**config.mk**
```make
export PLATFORM = asap7
export DESIGN_NAME = soc_bus_matrix
export DESIGN_NICKNAME = d
export VERILOG_FILES = /design/src/rtl/soc_bus_matrix.sv
export SDC_FILE = /design/constraint.sdc
export NUM_CORES = 1
export LEC_CHECK = 0
export BUFFER_PORTS_ARGS = -buffer_cell BUFx2_ASAP7_75t_R
export CORE_AREA = 1 1 34.4 34.6
export CORNER = TC
export DETAILED_ROUTE_END_ITERATION = 10
export DIE_AREA = 0 0 35.4 35.6
export HOLD_SLACK_MARGIN = 3.0
export SLEW_MARGIN = 15
export SYNTH_ARGS = -nofsm -noshare
export SYNTH_HDL_FRONTEND = slang
export SYNTH_SLANG_ARGS = --single-unit
export TNS_END_PERCENT = 50
```
**constraint.sdc**
```tcl
# times in ps, capacitances in fF
create_clock -name clk -period 680 [get_ports clk]
set_clock_uncertainty 15 [all_clocks]
set_input_delay 68 -clock clk [delete_from_list [all_inputs] [get_ports clk]]
set_output_delay 68 -clock clk [all_outputs]
set_load 1 [all_outputs]
```
**src/rtl/soc_bus_matrix.sv**
```systemverilog
// Multi-master / multi-slave memory-bus crossbar: per-master address decode,
// per-slave round-robin arbiter with timeout watchdog, unmapped-address error responder.
module soc_bus_matrix #(
  parameter int                        MASTER_COUNT          = 3,
  parameter int                        SLAVE_COUNT           = 7,
  parameter logic [32*SLAVE_COUNT-1:0] SLAVE_START_ADDRESSES = '0,
  parameter logic [32*SLAVE_COUNT-1:0] SLAVE_END_ADDRESSES   = '0,
  parameter int                        TIMEOUT_CYCLES        = 256
) (
  input  logic                       clk,
  input  logic                       res,
  input  logic [MASTER_COUNT-1:0]    m_req,
  input  logic [32*MASTER_COUNT-1:0] m_addr,
  input  logic [MASTER_COUNT-1:0]    m_we,
  input  logic [4*MASTER_COUNT-1:0]  m_wmask,
  input  logic [32*MASTER_COUNT-1:0] m_wdata,
  output logic [MASTER_COUNT-1:0]    m_ack,
  output logic [MASTER_COUNT-1:0]    m_err,
  output logic [32*MASTER_COUNT-1:0] m_rdata,
  output logic [SLAVE_COUNT-1:0]     s_req,
  output logic [32*SLAVE_COUNT-1:0]  s_addr,
  output logic [SLAVE_COUNT-1:0]     s_we,
  output logic [4*SLAVE_COUNT-1:0]   s_wmask,
  output logic [32*SLAVE_COUNT-1:0]  s_wdata,
  input  logic [SLAVE_COUNT-1:0]     s_ack,
  input  logic [32*SLAVE_COUNT-1:0]  s_rdata,
  output logic [SLAVE_COUNT-1:0]     s_abort
);
  // state | meaning
  // IDLE  | slave free, arbitrate among requesting masters from rr_ptr
  // BUSY  | slave owned by gnt, forwarding until s_ack or timeout
  localparam int MW = (MASTER_COUNT > 1) ? $clog2(MASTER_COUNT) : 1;
  localparam int SW = (SLAVE_COUNT > 1) ? $clog2(SLAVE_COUNT) : 1;
  localparam logic [15:0] TIMEOUT_VAL = 16'(TIMEOUT_CYCLES);

  typedef enum logic {IDLE, BUSY} arb_state_e;

  arb_state_e              state_q  [SLAVE_COUNT];
  arb_state_e              state_d  [SLAVE_COUNT];
  logic [MW-1:0]           gnt_q    [SLAVE_COUNT];
  logic [MW-1:0]           gnt_d    [SLAVE_COUNT];
  logic [MW-1:0]           rr_ptr_q [SLAVE_COUNT];
  logic [MW-1:0]           rr_ptr_d [SLAVE_COUNT];
  logic [15:0]             cnt_q    [SLAVE_COUNT];
  logic [15:0]             cnt_d    [SLAVE_COUNT];
  logic [MASTER_COUNT-1:0] unm_q, unm_d;

  logic [MASTER_COUNT-1:0] hit;
  logic [SW-1:0]           sel [MASTER_COUNT];
  logic [SLAVE_COUNT-1:0]  timeout;
  logic [MASTER_COUNT-1:0] granted;

  // Descending scan so the lowest matching slave index wins on overlap.
  always_comb begin
    for (int m = 0; m < MASTER_COUNT; m++) begin
      hit[m] = 1'b0;
      sel[m] = '0;
      for (int s = SLAVE_COUNT - 1; s >= 0; s--) begin
        if (m_addr[32*m +: 32] >= SLAVE_START_ADDRESSES[32*s +: 32] &&
            m_addr[32*m +: 32] <= SLAVE_END_ADDRESSES[32*s +: 32]) begin
          hit[m] = 1'b1;
          sel[m] = SW'(s);
        end
      end
    end
  end

  always_comb begin
    granted = '0;
    for (int s = 0; s < SLAVE_COUNT; s++) begin
      timeout[s] = (TIMEOUT_CYCLES != 0) && (state_q[s] == BUSY) && (cnt_q[s] == TIMEOUT_VAL);
      if (state_q[s] == BUSY) granted[gnt_q[s]] = 1'b1;
    end
  end

  always_comb begin
    logic          found;
    logic [MW-1:0] cand;
    int            idx;
    found = 1'b0;
    cand  = '0;
    idx   = 0;
    for (int s = 0; s < SLAVE_COUNT; s++) begin
      state_d[s]  = state_q[s];
      gnt_d[s]    = gnt_q[s];
      rr_ptr_d[s] = rr_ptr_q[s];
      cnt_d[s]    = cnt_q[s];
      found       = 1'b0;
      if (state_q[s] == BUSY) begin
        if (timeout[s] || s_ack[s]) state_d[s] = IDLE;
        else                        cnt_d[s]   = cnt_q[s] + 16'd1;
      end else begin
        for (int k = 0; k < MASTER_COUNT; k++) begin
          idx = int'(rr_ptr_q[s]) + k;
          if (idx >= MASTER_COUNT) idx = idx - MASTER_COUNT;
          cand = MW'(idx);
          if (!found && m_req[cand] && !granted[cand] && hit[cand] && sel[cand] == SW'(s)) begin
            found       = 1'b1;
            state_d[s]  = BUSY;
            gnt_d[s]    = cand;
            cnt_d[s]    = '0;
            rr_ptr_d[s] = (idx == MASTER_COUNT - 1) ? '0 : MW'(idx + 1);
          end
        end
      end
    end
    // The flag blocks its own re-arm during the ack cycle of the same request.
    unm_d = m_req & ~hit & ~unm_q;
  end

  always_comb begin
    m_ack   = '0;
    m_err   = '0;
    m_rdata = '0;
    s_req   = '0;
    s_addr  = '0;
    s_we    = '0;
    s_wmask = '0;
    s_wdata = '0;
    s_abort = '0;
    for (int s = 0; s < SLAVE_COUNT; s++) begin
      if (state_q[s] == BUSY) begin
        if (timeout[s]) begin
          s_abort[s]        = 1'b1;
          m_ack[gnt_q[s]]   = 1'b1;
          m_err[gnt_q[s]]   = 1'b1;
        end else begin
          s_req[s]            = 1'b1;
          s_addr[32*s +: 32]  = m_addr[32*gnt_q[s] +: 32];
          s_we[s]             = m_we[gnt_q[s]];
          s_wmask[4*s +: 4]   = m_wmask[4*gnt_q[s] +: 4];
          s_wdata[32*s +: 32] = m_wdata[32*gnt_q[s] +: 32];
          if (s_ack[s]) begin
            m_ack[gnt_q[s]]              = 1'b1;
            m_rdata[32*gnt_q[s] +: 32]   = s_rdata[32*s +: 32];
          end
        end
      end
    end
    for (int m = 0; m < MASTER_COUNT; m++) begin
      if (unm_q[m]) begin
        m_ack[m] = 1'b1;
        m_err[m] = 1'b1;
      end
    end
  end

  always_ff @(posedge clk) begin
    if (res) begin
      for (int s = 0; s < SLAVE_COUNT; s++) begin
        state_q[s]  <= IDLE;
        gnt_q[s]    <= '0;
        rr_ptr_q[s] <= '0;
        cnt_q[s]    <= '0;
      end
      unm_q <= '0;
    end else begin
      for (int s = 0; s < SLAVE_COUNT; s++) begin
        state_q[s]  <= state_d[s];
        gnt_q[s]    <= gnt_d[s];
        rr_ptr_q[s] <= rr_ptr_d[s];
        cnt_q[s]    <= cnt_d[s];
      end
      unm_q <= unm_d;
    end
  end

endmodule

```
# Word-level counts from Yosys, hierarchy flattened
# Memory sizes are Yosys's and may differ from the RTL's.
# Cells that the tools add are included.
op_classes:
  addsub: 70
  magnitude_cmp: 80
  mux: 620
  bitwise_logic: 72
  n_shift: 35
  n_eq_ne: 46
  n_reduce_logical: 136
op_table:
  columns: ["cell", "n"]
  rows:
  - ["$mux W32", 70]
  - ["$mux W96", 21]
  - ["$shiftx A96 B8 Y32", 14]
  - ["$eq A32 B3 Y1 const B", 21]
  - ["$mux W16", 42]
  - ["$shift A32 B34 Y96 const A", 7]
  - ["$shiftx A32 B34 Y96", 7]
  - ["$bwmux W96", 6]
  - ["$mux W3", 84]
  - ["$neg A7 Y34", 7]
  - ["$mux W1", 194]
  - ["$mux W2", 91]
  - ["$bmux W1 S2", 70]
  - ["$bmux W3 S2", 21]
  - ["$add A16 B1 Y16 const B", 7]
  - ["$eq A16 B9 Y1 const B", 7]
  - ["$and A96 B96 Y96", 1]
  - ["$le A32 B1 Y1 const B", 3]
  - ["$logic_and A1 B1 Y1", 91]
  - ["$lt A2 B3 Y1 const B", 28]
  - ["$shiftx A12 B5 Y4", 7]
  - ["$ge A3 B3 Y1 const B", 21]
  - ["$not A2 Y3", 21]
  - ["$mux W4", 14]
  - ["other kinds (19)", 204]
word_totals:
  inputBits: 443
  n_memories: 4
  wordCells: 1064
  regBits: 3
  mem_bits_rw: 147
  out_inout_bits: 599
memory_table:
  columns: ["name", "depth", "word_bits", "rd", "rd_clocked_by_memory_dff", "wr", "line", "source"]
  rows:
  - ["cnt_q", 7, 16, 7, 0, 7, "44", "logic [15:0] cnt_q [SLAVE_COUNT];"]
  - ["gnt_q", 7, 2, 7, 0, 7, "40", "logic [MW-1:0] gnt_q [SLAVE_COUNT];"]
  - ["rr_ptr_q", 7, 2, 7, 0, 7, "42", "logic [MW-1:0] rr_ptr_q [SLAVE_COUNT];"]
  - ["state_q", 7, 1, 7, 0, 7, "38", "arb_state_e state_q [SLAVE_COUNT];"]

# Longest topological paths before layout
# Gate-level depths: netlist (run 1).
# An unclocked memory read counts as a cell.
depth:
  depth_word: 41
  depth_mapped: 10
  mapped_depth_nobuf: 8

# Least setup slack after synthesis (run 1)
# No wires, ideal clock.
synth_timing:
  kind: "input-to-reg"
  startpoint: "in s_ack[6]"
  endpoint: "mem cnt_q[6][15]"
  arrival_ps: 428.7
  setup_ps: 17.2
  cell_stages: 9
  setup_slack_ps: 219.1
  t_required_ps: 647.8
  n_path_buf: 1
  cell_sequence: "BUFx6f -> OR4x1 -> OR3x1 -> OR5x1 -> OR3x1 -> OR3x1 -> OR4x1 -> XOR2x2 -> AND2x2"
synth_rtl:
  columns: ["element", "line", "source"]
  rows:
  - ["start, declared", "25", "input logic [SLAVE_COUNT-1:0] s_ack,"]
  - ["end, declared", "44", null]

==> qor.csv, run 1 <==
stage,metric,value,unit
synthesis,yosysUniqueCellTypes,35,
job,cap_violations,0,
worst_setup_path,r2r_start,gnt_q[0][0],
synthesis,synth_area_leader_cell,AND2x2,
synthesis,synthCells,1860,
run_status,status,"complete, no violations",
drt,routed_wl,11800,um
worst_setup_path,slowest_stage,DFFHQNx1,
worst_setup_path,cp_slowest_stage_delay,69,ps
placement,io_buffers,1041,
drt,dr.pass1.iters,4,
floorplan,io_pins,1042,
finish,nNetsFinal,3219,
hold_path,worstHoldStart,m_req[0],
sta,timing.final.crit_share,0.935,
synthesis,ys_warn_count,2,
drt,dr.max_layer_used,M7,
drt,post_drt_wl_per_cell,3.81,um
pwr,leakagePower,340,nW
sta,tightestPinTransition,273,ps
drt,route.m4.wl,2150,um
global_route,grt_pass1_wl,15600,um
finish,design_area,286,um^2
worst_setup_path,r2r_slack,190,ps
worst_setup_path,crit_chain,INVx1 -> AND4x1 -> AND5x1 -> AND5x1 -> NOR2x1 -> BUFx10 -> BUFx24 -> AND2x2 -> BUFx2,
clock_network,clockRootBuffer,BUFx8,
global_route,grt_pass1_vias,21000,
pwr,ir_worst_vdd,1.75,mV
worst_setup_path,required,597,ps
worst_setup_path,worstSetupStartpointType,flop,
hold_path,min_to,unm_q[0],
floorplan,rows,124,
synthesis,ys_ff_latch,125,
worst_setup_path,path_class,flop to output port,
floorplan,die_x,35.4,um
clock_network,cts_hold_buffers,2,
finish,area_growth,41.8,%
clock_network,clkTransAtPathRegs,13,ps
clock_network,clock_sinks,125,
drt,ant_nets,0,
finish,fillers,5160,
clock_network,cts_buffers,17,
synthesis,avgSynthCellArea,0.108,um^2
clock_network,htree_levels,4,
sta,hold_viol,0,
clock_network,clk_path_buf_depth,2,
placement,placed_area,277,um^2
worst_setup_path,cp_common_cell,AND5x1,
finish,drive_gt1_frac,0.681,
floorplan,coreArea,1120,um^2
sta,drv_slew,0,
floorplan,start_util,0.180,
sta,fmax,1570,MHz
sta,tns,0,ps
synthesis,synth.area.top_cells,"AND2x2 26%, DFFHQNx1 18%, AND3x1 6.7%, BUFx2 6.4%, AO21x1 5.5%",
pwr,seqPwrFrac,0.333,
drt,drc,0,
sta,final-setup-viol-count,0,
finish,multi_input_area,150,um^2
worst_setup_path,end_kind,output port,
clock_network,cts_setup_buffers,0,
pwr,power_frac_comb,0.167,
pwr,internal-power,0.492,mW
hold_path,hp-class,input pin to flop,
clock_network,cts_tree,built,
drt,vias_per_cell,7.87,
worst_setup_path,cp_max_fo,68,
sta,hold_slack,10.1,ps
pwr,power_frac_clock,0.500,
drt,drt-m2-wl,3770,um
sta,worst_slack,44.1,ps
synthesis,synth.cell_area,201,um^2
worst_setup_path,r2r-end,cnt_q[0][5],
sta,relSlewSlack,0.147,
placement,dp_hpwl,9560,um
sta,post-route-min-period,636,ps
synthesis,synth_nets,2303,
hold_path,holdPathStages,3,
drt,drtIter0Drc,589,
finish,antennaDiodeCount,0,
finish,final_util,0.256,
placement,gp_congestion,0.637,
drt,via_count,24400,
synthesis,synth_top_area_frac,0.259,
clock_network,clock_latency,81,ps
pwr,p_sw,0.178,mW
global_route,grt_start_max_net_pins,105,
floorplan,dieArea,1260,um^2
synthesis,async_reset_ff_frac,0,
global_route,grt-ovfl-total,0,
pwr,p_per_area,2350,nW/um^2
synthesis,synth_seq_area_share,0.181,
synthesis,synth_ff_type,DFFHQNx1,
sta,rsz0062_at_grt,false,
worst_setup_path,arrival,553,ps
drt,wl_m3,4800,um
worst_setup_path,r2r_cells,8,
clock_network,cts-resized-gates,0,
pwr,sw_frac_of_total,0.265,
global_route,grtUsageTotal,0.106,
placement,preCtsSetupSlack,146,ps
floorplan,die_h,35.6,um
finish,seqCellArea,36.5,um^2
## synthesized netlist by cell type (all sizes together) (4+ instances only)
cell	number
AND2	596
AND3	154
AND4	29
AND5	11
AO21	126
AO22	70
AO221	36
AO31	4
AO32	66
AO33	32
AOI21	6
BUF	178
DFFHQN	125
INV	39
NAND2	54
NOR2	25
OA21	86
OA211	5
OAI21	37
OR2	32
OR3	50
OR4	36
OR5	22
XNOR2	10
XOR2	17
## critical path: cells and delay by family (launching register included)
family                 cells  cell delay (ps)
DFF                        1               69
and+or+nand+nor            5              212
buffers and inverters      4              102
## stage by stage
| stage | total power, mW | instances |
|---|---|---|
| after floorplan | 0.263 | 1860 |
| after global placement | 0.337 | 3065 |
| after detailed placement | 0.337 | 3065 |
| after CTS | 0.671 | 3099 |
| after global routing | 0.683 | 3100 |
| final | 0.670 | 3100 |
## cell families (layout without fill, tap and decap cells)
group                     after synthesis  after routing  synth area share
AOI/OAI and AO/OA                     480            480             0.275
xor gates and xnor gates               27             27            0.0216
buffers and inverters                 217           1146            0.0733
DFF                                   125            125             0.181
and+or+nand+nor                      1011           1011             0.449
## worst max-delay path by stage
| stage | cells after the start | end | from |
|---|---|---|---|
| after floorplan | 9 | cnt_q[6][15] | s_ack[6] |
| after global placement | 10 | m_rdata[3] | cnt_q[4][6] |
| after detailed placement | 10 | m_rdata[5] | cnt_q[4][6] |
| after CTS | 10 | m_rdata[5] | cnt_q[4][6] |
| after global routing | 9 | s_wdata[170] | state_q[5] |
| final | 9 | s_wdata[188] | state_q[5] |
## layout by cell type, fill, tap and decap left out, drive strengths merged, types with 37 or more instances in the layout
cell and count:
BUF 1097, AND2 596, AND3 154, AO21 126, DFFHQN 125, OA21 86, AO22 70, AO32 66
NAND2 54, OR3 50, INV 46, OAI21 37
## layer usage
metal / vias to the layer above / track usage
M7: - / 0.000881
M6: 2 / 0.0000981
M5: 22 / 0.0561
M4: 718 / 0.0844
M3: 2647 / 0.183
M2: 12500 / 0.202
M1: 8517 / -
## final cells by class
cell class / instances / area share
multi-input combinational: 1518 / 0.526
clock inverter: 10 / 0.00592
timing repair buffer: 1075 / 0.279
sequential: 125 / 0.128
inverter: 39 / 0.00618
clock buffer: 22 / 0.0233
tap: 311 / 0.0318
## power groups by stage
stage / Combinational, mW / Clock [mW] / Sequential, mW
floorplan: 0.0342 / 0 / 0.228
global placement: 0.109 / 0 / 0.229
detailed placement: 0.109 / 0 / 0.229
CTS: 0.109 / 0.338 / 0.223
global route: 0.114 / 0.347 / 0.223
finish: 0.112 / 0.335 / 0.223
## sequential cells by signal, indices dropped and copies added, names as in the netlist
name and cells:
rr_ptr_q 1, gnt_q 2, state_q 7, cnt_q 112, unm_q 3
Note: power is estimated with default switching activity, not from simulation.
==> inputs of run 2 (changes only) <==
CTS_BUF_LIST = BUFx2_ASAP7_75t_R BUFx4_ASAP7_75t_R BUFx8_ASAP7_75t_R   (was unset)
==> run 2 against run 1 <==
- non-clock buffer count decreased by 1
- critical path depth unchanged
- global-route usage about the same
- total power decreased by 21%
- clock power decreased by 41%
- fmax increased by 1.7%
- critical path type unchanged
- critical endpoint unchanged
- largest cell class unchanged
==> qor.csv, run 2 (synthesized netlist as in run 1, its figures left out) <==
stage,metric,value,unit
worst_setup_path,required,597,ps
worst_setup_path,path_class,flop to output port,
placement,gp_congestion,0.637,
clock_network,clock_sinks,125,
finish,fillers,5174,
worst_setup_path,crit_chain,INVx1 -> AND4x1 -> AND5x1 -> AND5x1 -> NOR2x1 -> BUFx10 -> BUFx24 -> AND2x2 -> BUFx2,
worst_setup_path,cp_max_fo,68,
job,cap_violations,0,
worst_setup_path,r2r_cells,8,
drt,ant_nets,0,
floorplan,die_x,35.4,um
worst_setup_path,r2r_slack,195,ps
hold_path,hp-class,input pin to flop,
finish,largest_registers,"cnt_q (112), state_q (7), unm_q (3)",
finish,nNetsFinal,3218,
drt,drtIter0Drc,564,
global_route,grt-ovfl-total,0,
floorplan,start_util,0.180,
worst_setup_path,cp_common_cell,AND5x1,
finish,mostFrequentLayoutCell,BUFx2,
finish,multi_input_area,150,um^2
floorplan,io_pins,1042,
clock_network,cts_tree,built,
drt,post_drt_wl_per_cell,3.81,um
finish,layout_common_cells,"1043 x BUFx2, 596 x AND2x2, 154 x AND3x1",
run_status,status,"complete, no violations",
finish,largest_register_ffs,112,
clock_network,clk_path_buf_depth,2,
sta,hold_viol,0,
drt,via_count,24300,
clock_network,cts-resized-gates,0,
pwr,ir_worst_vdd,1.20,mV
worst_setup_path,slowest_stage,DFFHQNx1,
clock_network,cts_buffers,17,
worst_setup_path,end_kind,output port,
worst_setup_path,arrival,542,ps
drt,dr.pass1.iters,4,
sta,tns,0,ps
sta,fmax,1600,MHz
global_route,grtUsageTotal,0.106,
floorplan,die_h,35.6,um
worst_setup_path,r2r_start,gnt_q[0][0],
clock_network,htree_levels,4,
drt,drc,0,
worst_setup_path,cp_slowest_stage_delay,70,ps
floorplan,coreArea,1120,um^2
drt,routed_wl,11800,um
worst_setup_path,worstSetupStartpointType,flop,
sta,final-setup-viol-count,0,
clock_network,clkTransAtPathRegs,17,ps
hold_path,holdPathStages,3,
finish,top_register,cnt_q,
pwr,total_power,0.530,mW
clock_network,clockRootBuffer,BUFx8,
floorplan,rows,124,
sta,rsz0062_at_grt,false,
sta,tightestPinTransition,278,ps
sta,relSlewSlack,0.133,
placement,dp_hpwl,9560,um
pwr,leakagePower,334,nW
global_route,grt_pass1_vias,21000,
worst_setup_path,startpoint,state_q[5],
sta,post-route-min-period,625,ps
drt,vias_per_cell,7.85,
worst_setup_path,r2r-end,cnt_q[0][5],
global_route,grt_start_max_net_pins,105,
worst_setup_path,crit_end,s_wdata[188],
sta,drv_slew,0,
placement,io_buffers,1041,
clock_network,clock_latency,66,ps
sta,timing.final.crit_share,0.920,
finish,antennaDiodeCount,0,
global_route,grt_pass1_wl,15500,um
finish,seqCellArea,36.5,um^2
floorplan,dieArea,1260,um^2
pwr,p_per_area,1880,nW/um^2
finish,area_growth,40.1,%
finish,drive_gt1_frac,0.681,
run 2: cell count changes in the layout (fill, tap and decap cells not counted), sizes merged:
cell / delta
BUF: -5
INV: +4
run 2: cell type report:
class	instances	share of cell area
multi-input combinational	1518	0.532
sequential	125	0.129
timing repair buffer	1074	0.282
tap	311	0.0321
clock buffer	18	0.0108
inverter	39	0.00625
clock inverter	14	0.00703
run 2: where the power goes:
group / internal, mW / leakage, nW / switching (mW)
clock: 0.0975 / 5.76 / 0.0998
combinational: 0.0526 / 300 / 0.0590
sequential: 0.219 / 27.5 / 0.00182
total: 0.369 / 334 / 0.161
run 2: how the worst min path moves through the flow:
stage | start | to | slack (ps)
after floorplan | cnt_q[1][14] | cnt_q[1][14] | 41
after global placement | cnt_q[1][14] | cnt_q[1][14] | 43
after detailed placement | cnt_q[1][14] | cnt_q[1][14] | 43
after CTS | s_ack[5] | state_q[5] | 15
after global routing | s_ack[5] | state_q[5] | 16
final | s_ack[5] | state_q[5] | 20
run 2: worst max-delay path, delay by kind of cell, from the launching register on:
family	cells	cell delay, ps
simple gates	5	214
buf+inv	4	101
flops	1	70
run 2: through the flow:
step | util | instance area, um^2 | instances | setup slack [ps] | hold WS [ps]
2_1_floorplan | - | 201 | 1860 | 219 | 40.8
3_5_place_dp | 0.248 | 277 | 3065 | 146 | 43.0
5_1_grt | 0.253 | 282 | 3099 | 41.5 | 16.2
6_report | 0.253 | 282 | 3099 | 54.5 | 19.7
4_1_cts | 0.252 | 282 | 3098 | 65.5 | 14.7
3_3_place_gp | 0.248 | 277 | 3065 | 152 | 43.0
run 2: timing repair:
action,4_1_cts,5_1_grt
setup buffers,0,0
hold buffers,1,0
endpoints found under the hold margin,1,0
run 2: routing by layer:
metal | vias to the layer above | GRT usage | wire (um)
M7 | - | 0.000881 | 13
M6 | 4 | 0.0000981 | 8
M5 | 18 | 0.0565 | 1080
M4 | 691 | 0.0836 | 2190
M3 | 2703 | 0.183 | 4790
M2 | 12400 | 0.202 | 3720
M1 | 8515 | - | -
==> inputs of run 3 (changes only) <==
ABC_AREA = 1   (was unset)
CORE_AREA = 1 1 34.3 34.5   (was 1 1 34.4 34.6)
DIE_AREA = 0 0 35.3 35.5   (was 0 0 35.4 35.6)
==> run 3 against run 2 <==
- non-clock buffer count is 1 lower
- synthesized cell count grew 25%
- global-route usage is 1.1 points higher
- register-to-register slack got worse by 32 ps
- critical path type unchanged
- critical endpoint is now m_rdata[19]
==> qor.csv, run 3 <==
stage,metric,value,unit
run_status,status,"complete, no violations",
finish,largest_registers,"cnt_q (112), state_q (7), unm_q (3)",
worst_setup_path,r2r_start,gnt_q[0][1],
worst_setup_path,cp_slowest_stage_delay,82,ps
job,cap_violations,0,
synthesis,yosysUniqueCellTypes,37,
synthesis,synth_top_area_frac,0.191,
drt,dr.pass1.iters,4,
worst_setup_path,r2r_slack,163,ps
drt,drtIter0Drc,356,
hold_path,hp-class,input pin to flop,
sta,relSlewSlack,0.184,
worst_setup_path,r2r-end,cnt_q[0][12],
worst_setup_path,cp_max_fo,22,
synthesis,synth_area_leader_cell,NOR2x1,
finish,nNetsFinal,3702,
hold_path,min_to,unm_q[1],
synthesis,avgSynthCellArea,0.103,um^2
finish,design_area,322,um^2
synthesis,ys_warn_count,2,
sta,post-route-min-period,597,ps
sta,tightestPinTransition,261,ps
floorplan,die_x,35.3,um
worst_setup_path,r2r_cells,12,
sta,timing.final.crit_share,0.878,
floorplan,dieArea,1250,um^2
placement,io_buffers,1041,
worst_setup_path,crit_chain,INVx1 -> OR4x1 -> OR4x1 -> NAND2x2 -> NOR2x2 -> INVx1 -> BUFx6f -> OAI21x1 -> OAI21x1 -> BUFx2,
synthesis,ys_ff_latch,125,
drt,vias_per_cell,7.26,
sta,rsz0062_at_grt,false,
clock_network,clk_path_buf_depth,2,
clock_network,cts-resized-gates,0,
finish,area_growth,34.5,%
synthesis,async_reset_ff_frac,0,
drt,routed_wl,12900,um
synthesis,synth_common_cells,"523 x NOR2x1, 272 x AND2x2, 213 x INVx1",
finish,multi_input_area,180,um^2
worst_setup_path,path_class,flop to output port,
sta,final-setup-viol-count,0,
clock_network,clockRootBuffer,BUFx8,
placement,dp_cells,3545,
placement,preCtsSetupSlack,163,ps
synthesis,synth_ff_type,DFFHQNx1,
worst_setup_path,worstSetupStartpointType,flop,
sta,hold_slack,10.9,ps
finish,antennaDiodeCount,0,
synthesis,synth_nets,2762,
drt,post_drt_wl_per_cell,3.60,um
clock_network,htree_levels,4,
synthesis,yosysMostFrequentCell,NOR2x1,
clock_network,clock_sinks,125,
sta,fmax,1670,MHz
floorplan,start_util,0.217,
floorplan,rows,123,
synthesis,synthCells,2319,
finish,final_util,0.291,
sta,worst_slack,82.8,ps
worst_setup_path,end_kind,output port,
worst_setup_path,arrival,514,ps
clock_network,cts_tree,built,
synthesis,synth.area.top_cells,"NOR2x1 19%, DFFHQNx1 15%, AND2x2 9.9%, AOI21x1 8.7%, OAI21x1 6.2%",
finish,stdcell_count,3580,
hold_path,worstHoldStart,m_req[1],
worst_setup_path,required,597,ps
global_route,grt_start_max_net_pins,76,
finish,seqCellArea,36.5,um^2
clock_network,cts_setup_buffers,0,
sta,drv_slew,0,
clock_network,cts_hold_buffers,0,
floorplan,coreArea,1100,um^2
global_route,grt-ovfl-total,0,
finish,fillers,5372,
worst_setup_path,slowest_stage,INVx1,
pwr,ir_worst_vdd,1.14,mV
clock_network,clkTransAtPathRegs,18,ps
drt,ant_nets,0,
finish,layout_common_cells,"1043 x BUFx2, 523 x NOR2x1, 272 x AND2x2",
clock_network,clock_latency,66,ps
sta,hold_viol,0,
placement,placed_area,316,um^2
finish,top_register,cnt_q,
sta,tns,0,ps
floorplan,io_pins,1042,
drt,via_count,26000,
pwr,p_per_area,1660,nW/um^2
placement,gp_congestion,0.706,
synthesis,synth_seq_area_share,0.152,
finish,drive_gt1_frac,0.466,
pwr,total_power,0.534,mW
pwr,leakagePower,356,nW
drt,drc,0,
global_route,grt_pass1_vias,23000,
finish,mostFrequentLayoutCell,BUFx2,
hold_path,holdPathStages,2,
placement,dp_hpwl,11000,um
global_route,grtUsageTotal,0.117,
global_route,grt_pass1_wl,17000,um
synthesis,synth.cell_area,239,um^2
finish,largest_register_ffs,112,
clock_network,cts_buffers,17,
floorplan,die_h,35.5,um
==> run 3: cell count changes in the layout (fill, tap and decap cells not counted), moves of 32 or more <==
| cell | change |
|---|---|
| AOI21x1 | +173 |
| NOR2x1 | +498 |
| NAND3x1 | +54 |
| AO221x1 | -32 |
| AND3x1 | -67 |
| AO32x1 | -66 |
| NAND2x1 | +85 |
| INVx1 | +173 |
| OAI21x1 | +91 |
| AND2x2 | -324 |
| AO33x2 | -32 |
==> run 3: where the power goes <==
group	internal (mW)	total [mW]	switching [mW]
Sequential	0.218	0.218	0.000233
Clock	0.0989	0.203	0.104
Combinational	0.0479	0.113	0.0651
Total	0.365	0.534	0.169
==> run 3: worst max path at each step <==
stage,endpoint,start
2_1_floorplan,m_rdata[8],cnt_q[6][11]
3_3_place_gp,m_rdata[19],cnt_q[5][15]
3_5_place_dp,cnt_q[0][15],gnt_q[0][1]
4_1_cts,m_rdata[19],cnt_q[5][15]
5_1_grt,m_rdata[19],cnt_q[5][15]
6_report,m_rdata[19],cnt_q[5][15]
==> run 3: worst max-delay path, delay by kind of cell, from the launching register on <==
kind	cells	cell delay (ps)
buffers and inverters	4	171
AND/OR/NAND/NOR	4	158
flip-flops	1	61
AO/OA/AOI/OAI	2	32
==> run 3: metal layers <==
metal | global-route usage | wire (um)
M7 | 0 | 0
M6 | 0.0137 | 170
M5 | 0.0502 | 1000
M4 | 0.102 | 2560
M3 | 0.201 | 5120
M2 | 0.222 | 4020
==> run 3: area by class of cell <==
type / count / share of cell area
Clock buffer: 19 / 0.00970
Clock inverter: 13 / 0.00607
Inverter: 237 / 0.0337
Multi-Input combinational cell: 1805 / 0.560
Sequential cell: 125 / 0.113
Tap cell: 308 / 0.0279
Timing Repair Buffer: 1073 / 0.249
==> run 3: logic make-up (layout without fill, tap and decap cells) <==
| family | count (synthesis) | after routing | share of synthesized area |
|---|---|---|---|
| DFF | 125 | 125 | 0.152 |
| buffers and inverters | 389 | 1342 | 0.0946 |
| xor gates and xnor gates | 21 | 21 | 0.0141 |
| AOI/OAI and AO/OA | 613 | 613 | 0.282 |
| and+or+nand+nor | 1171 | 1171 | 0.457 |
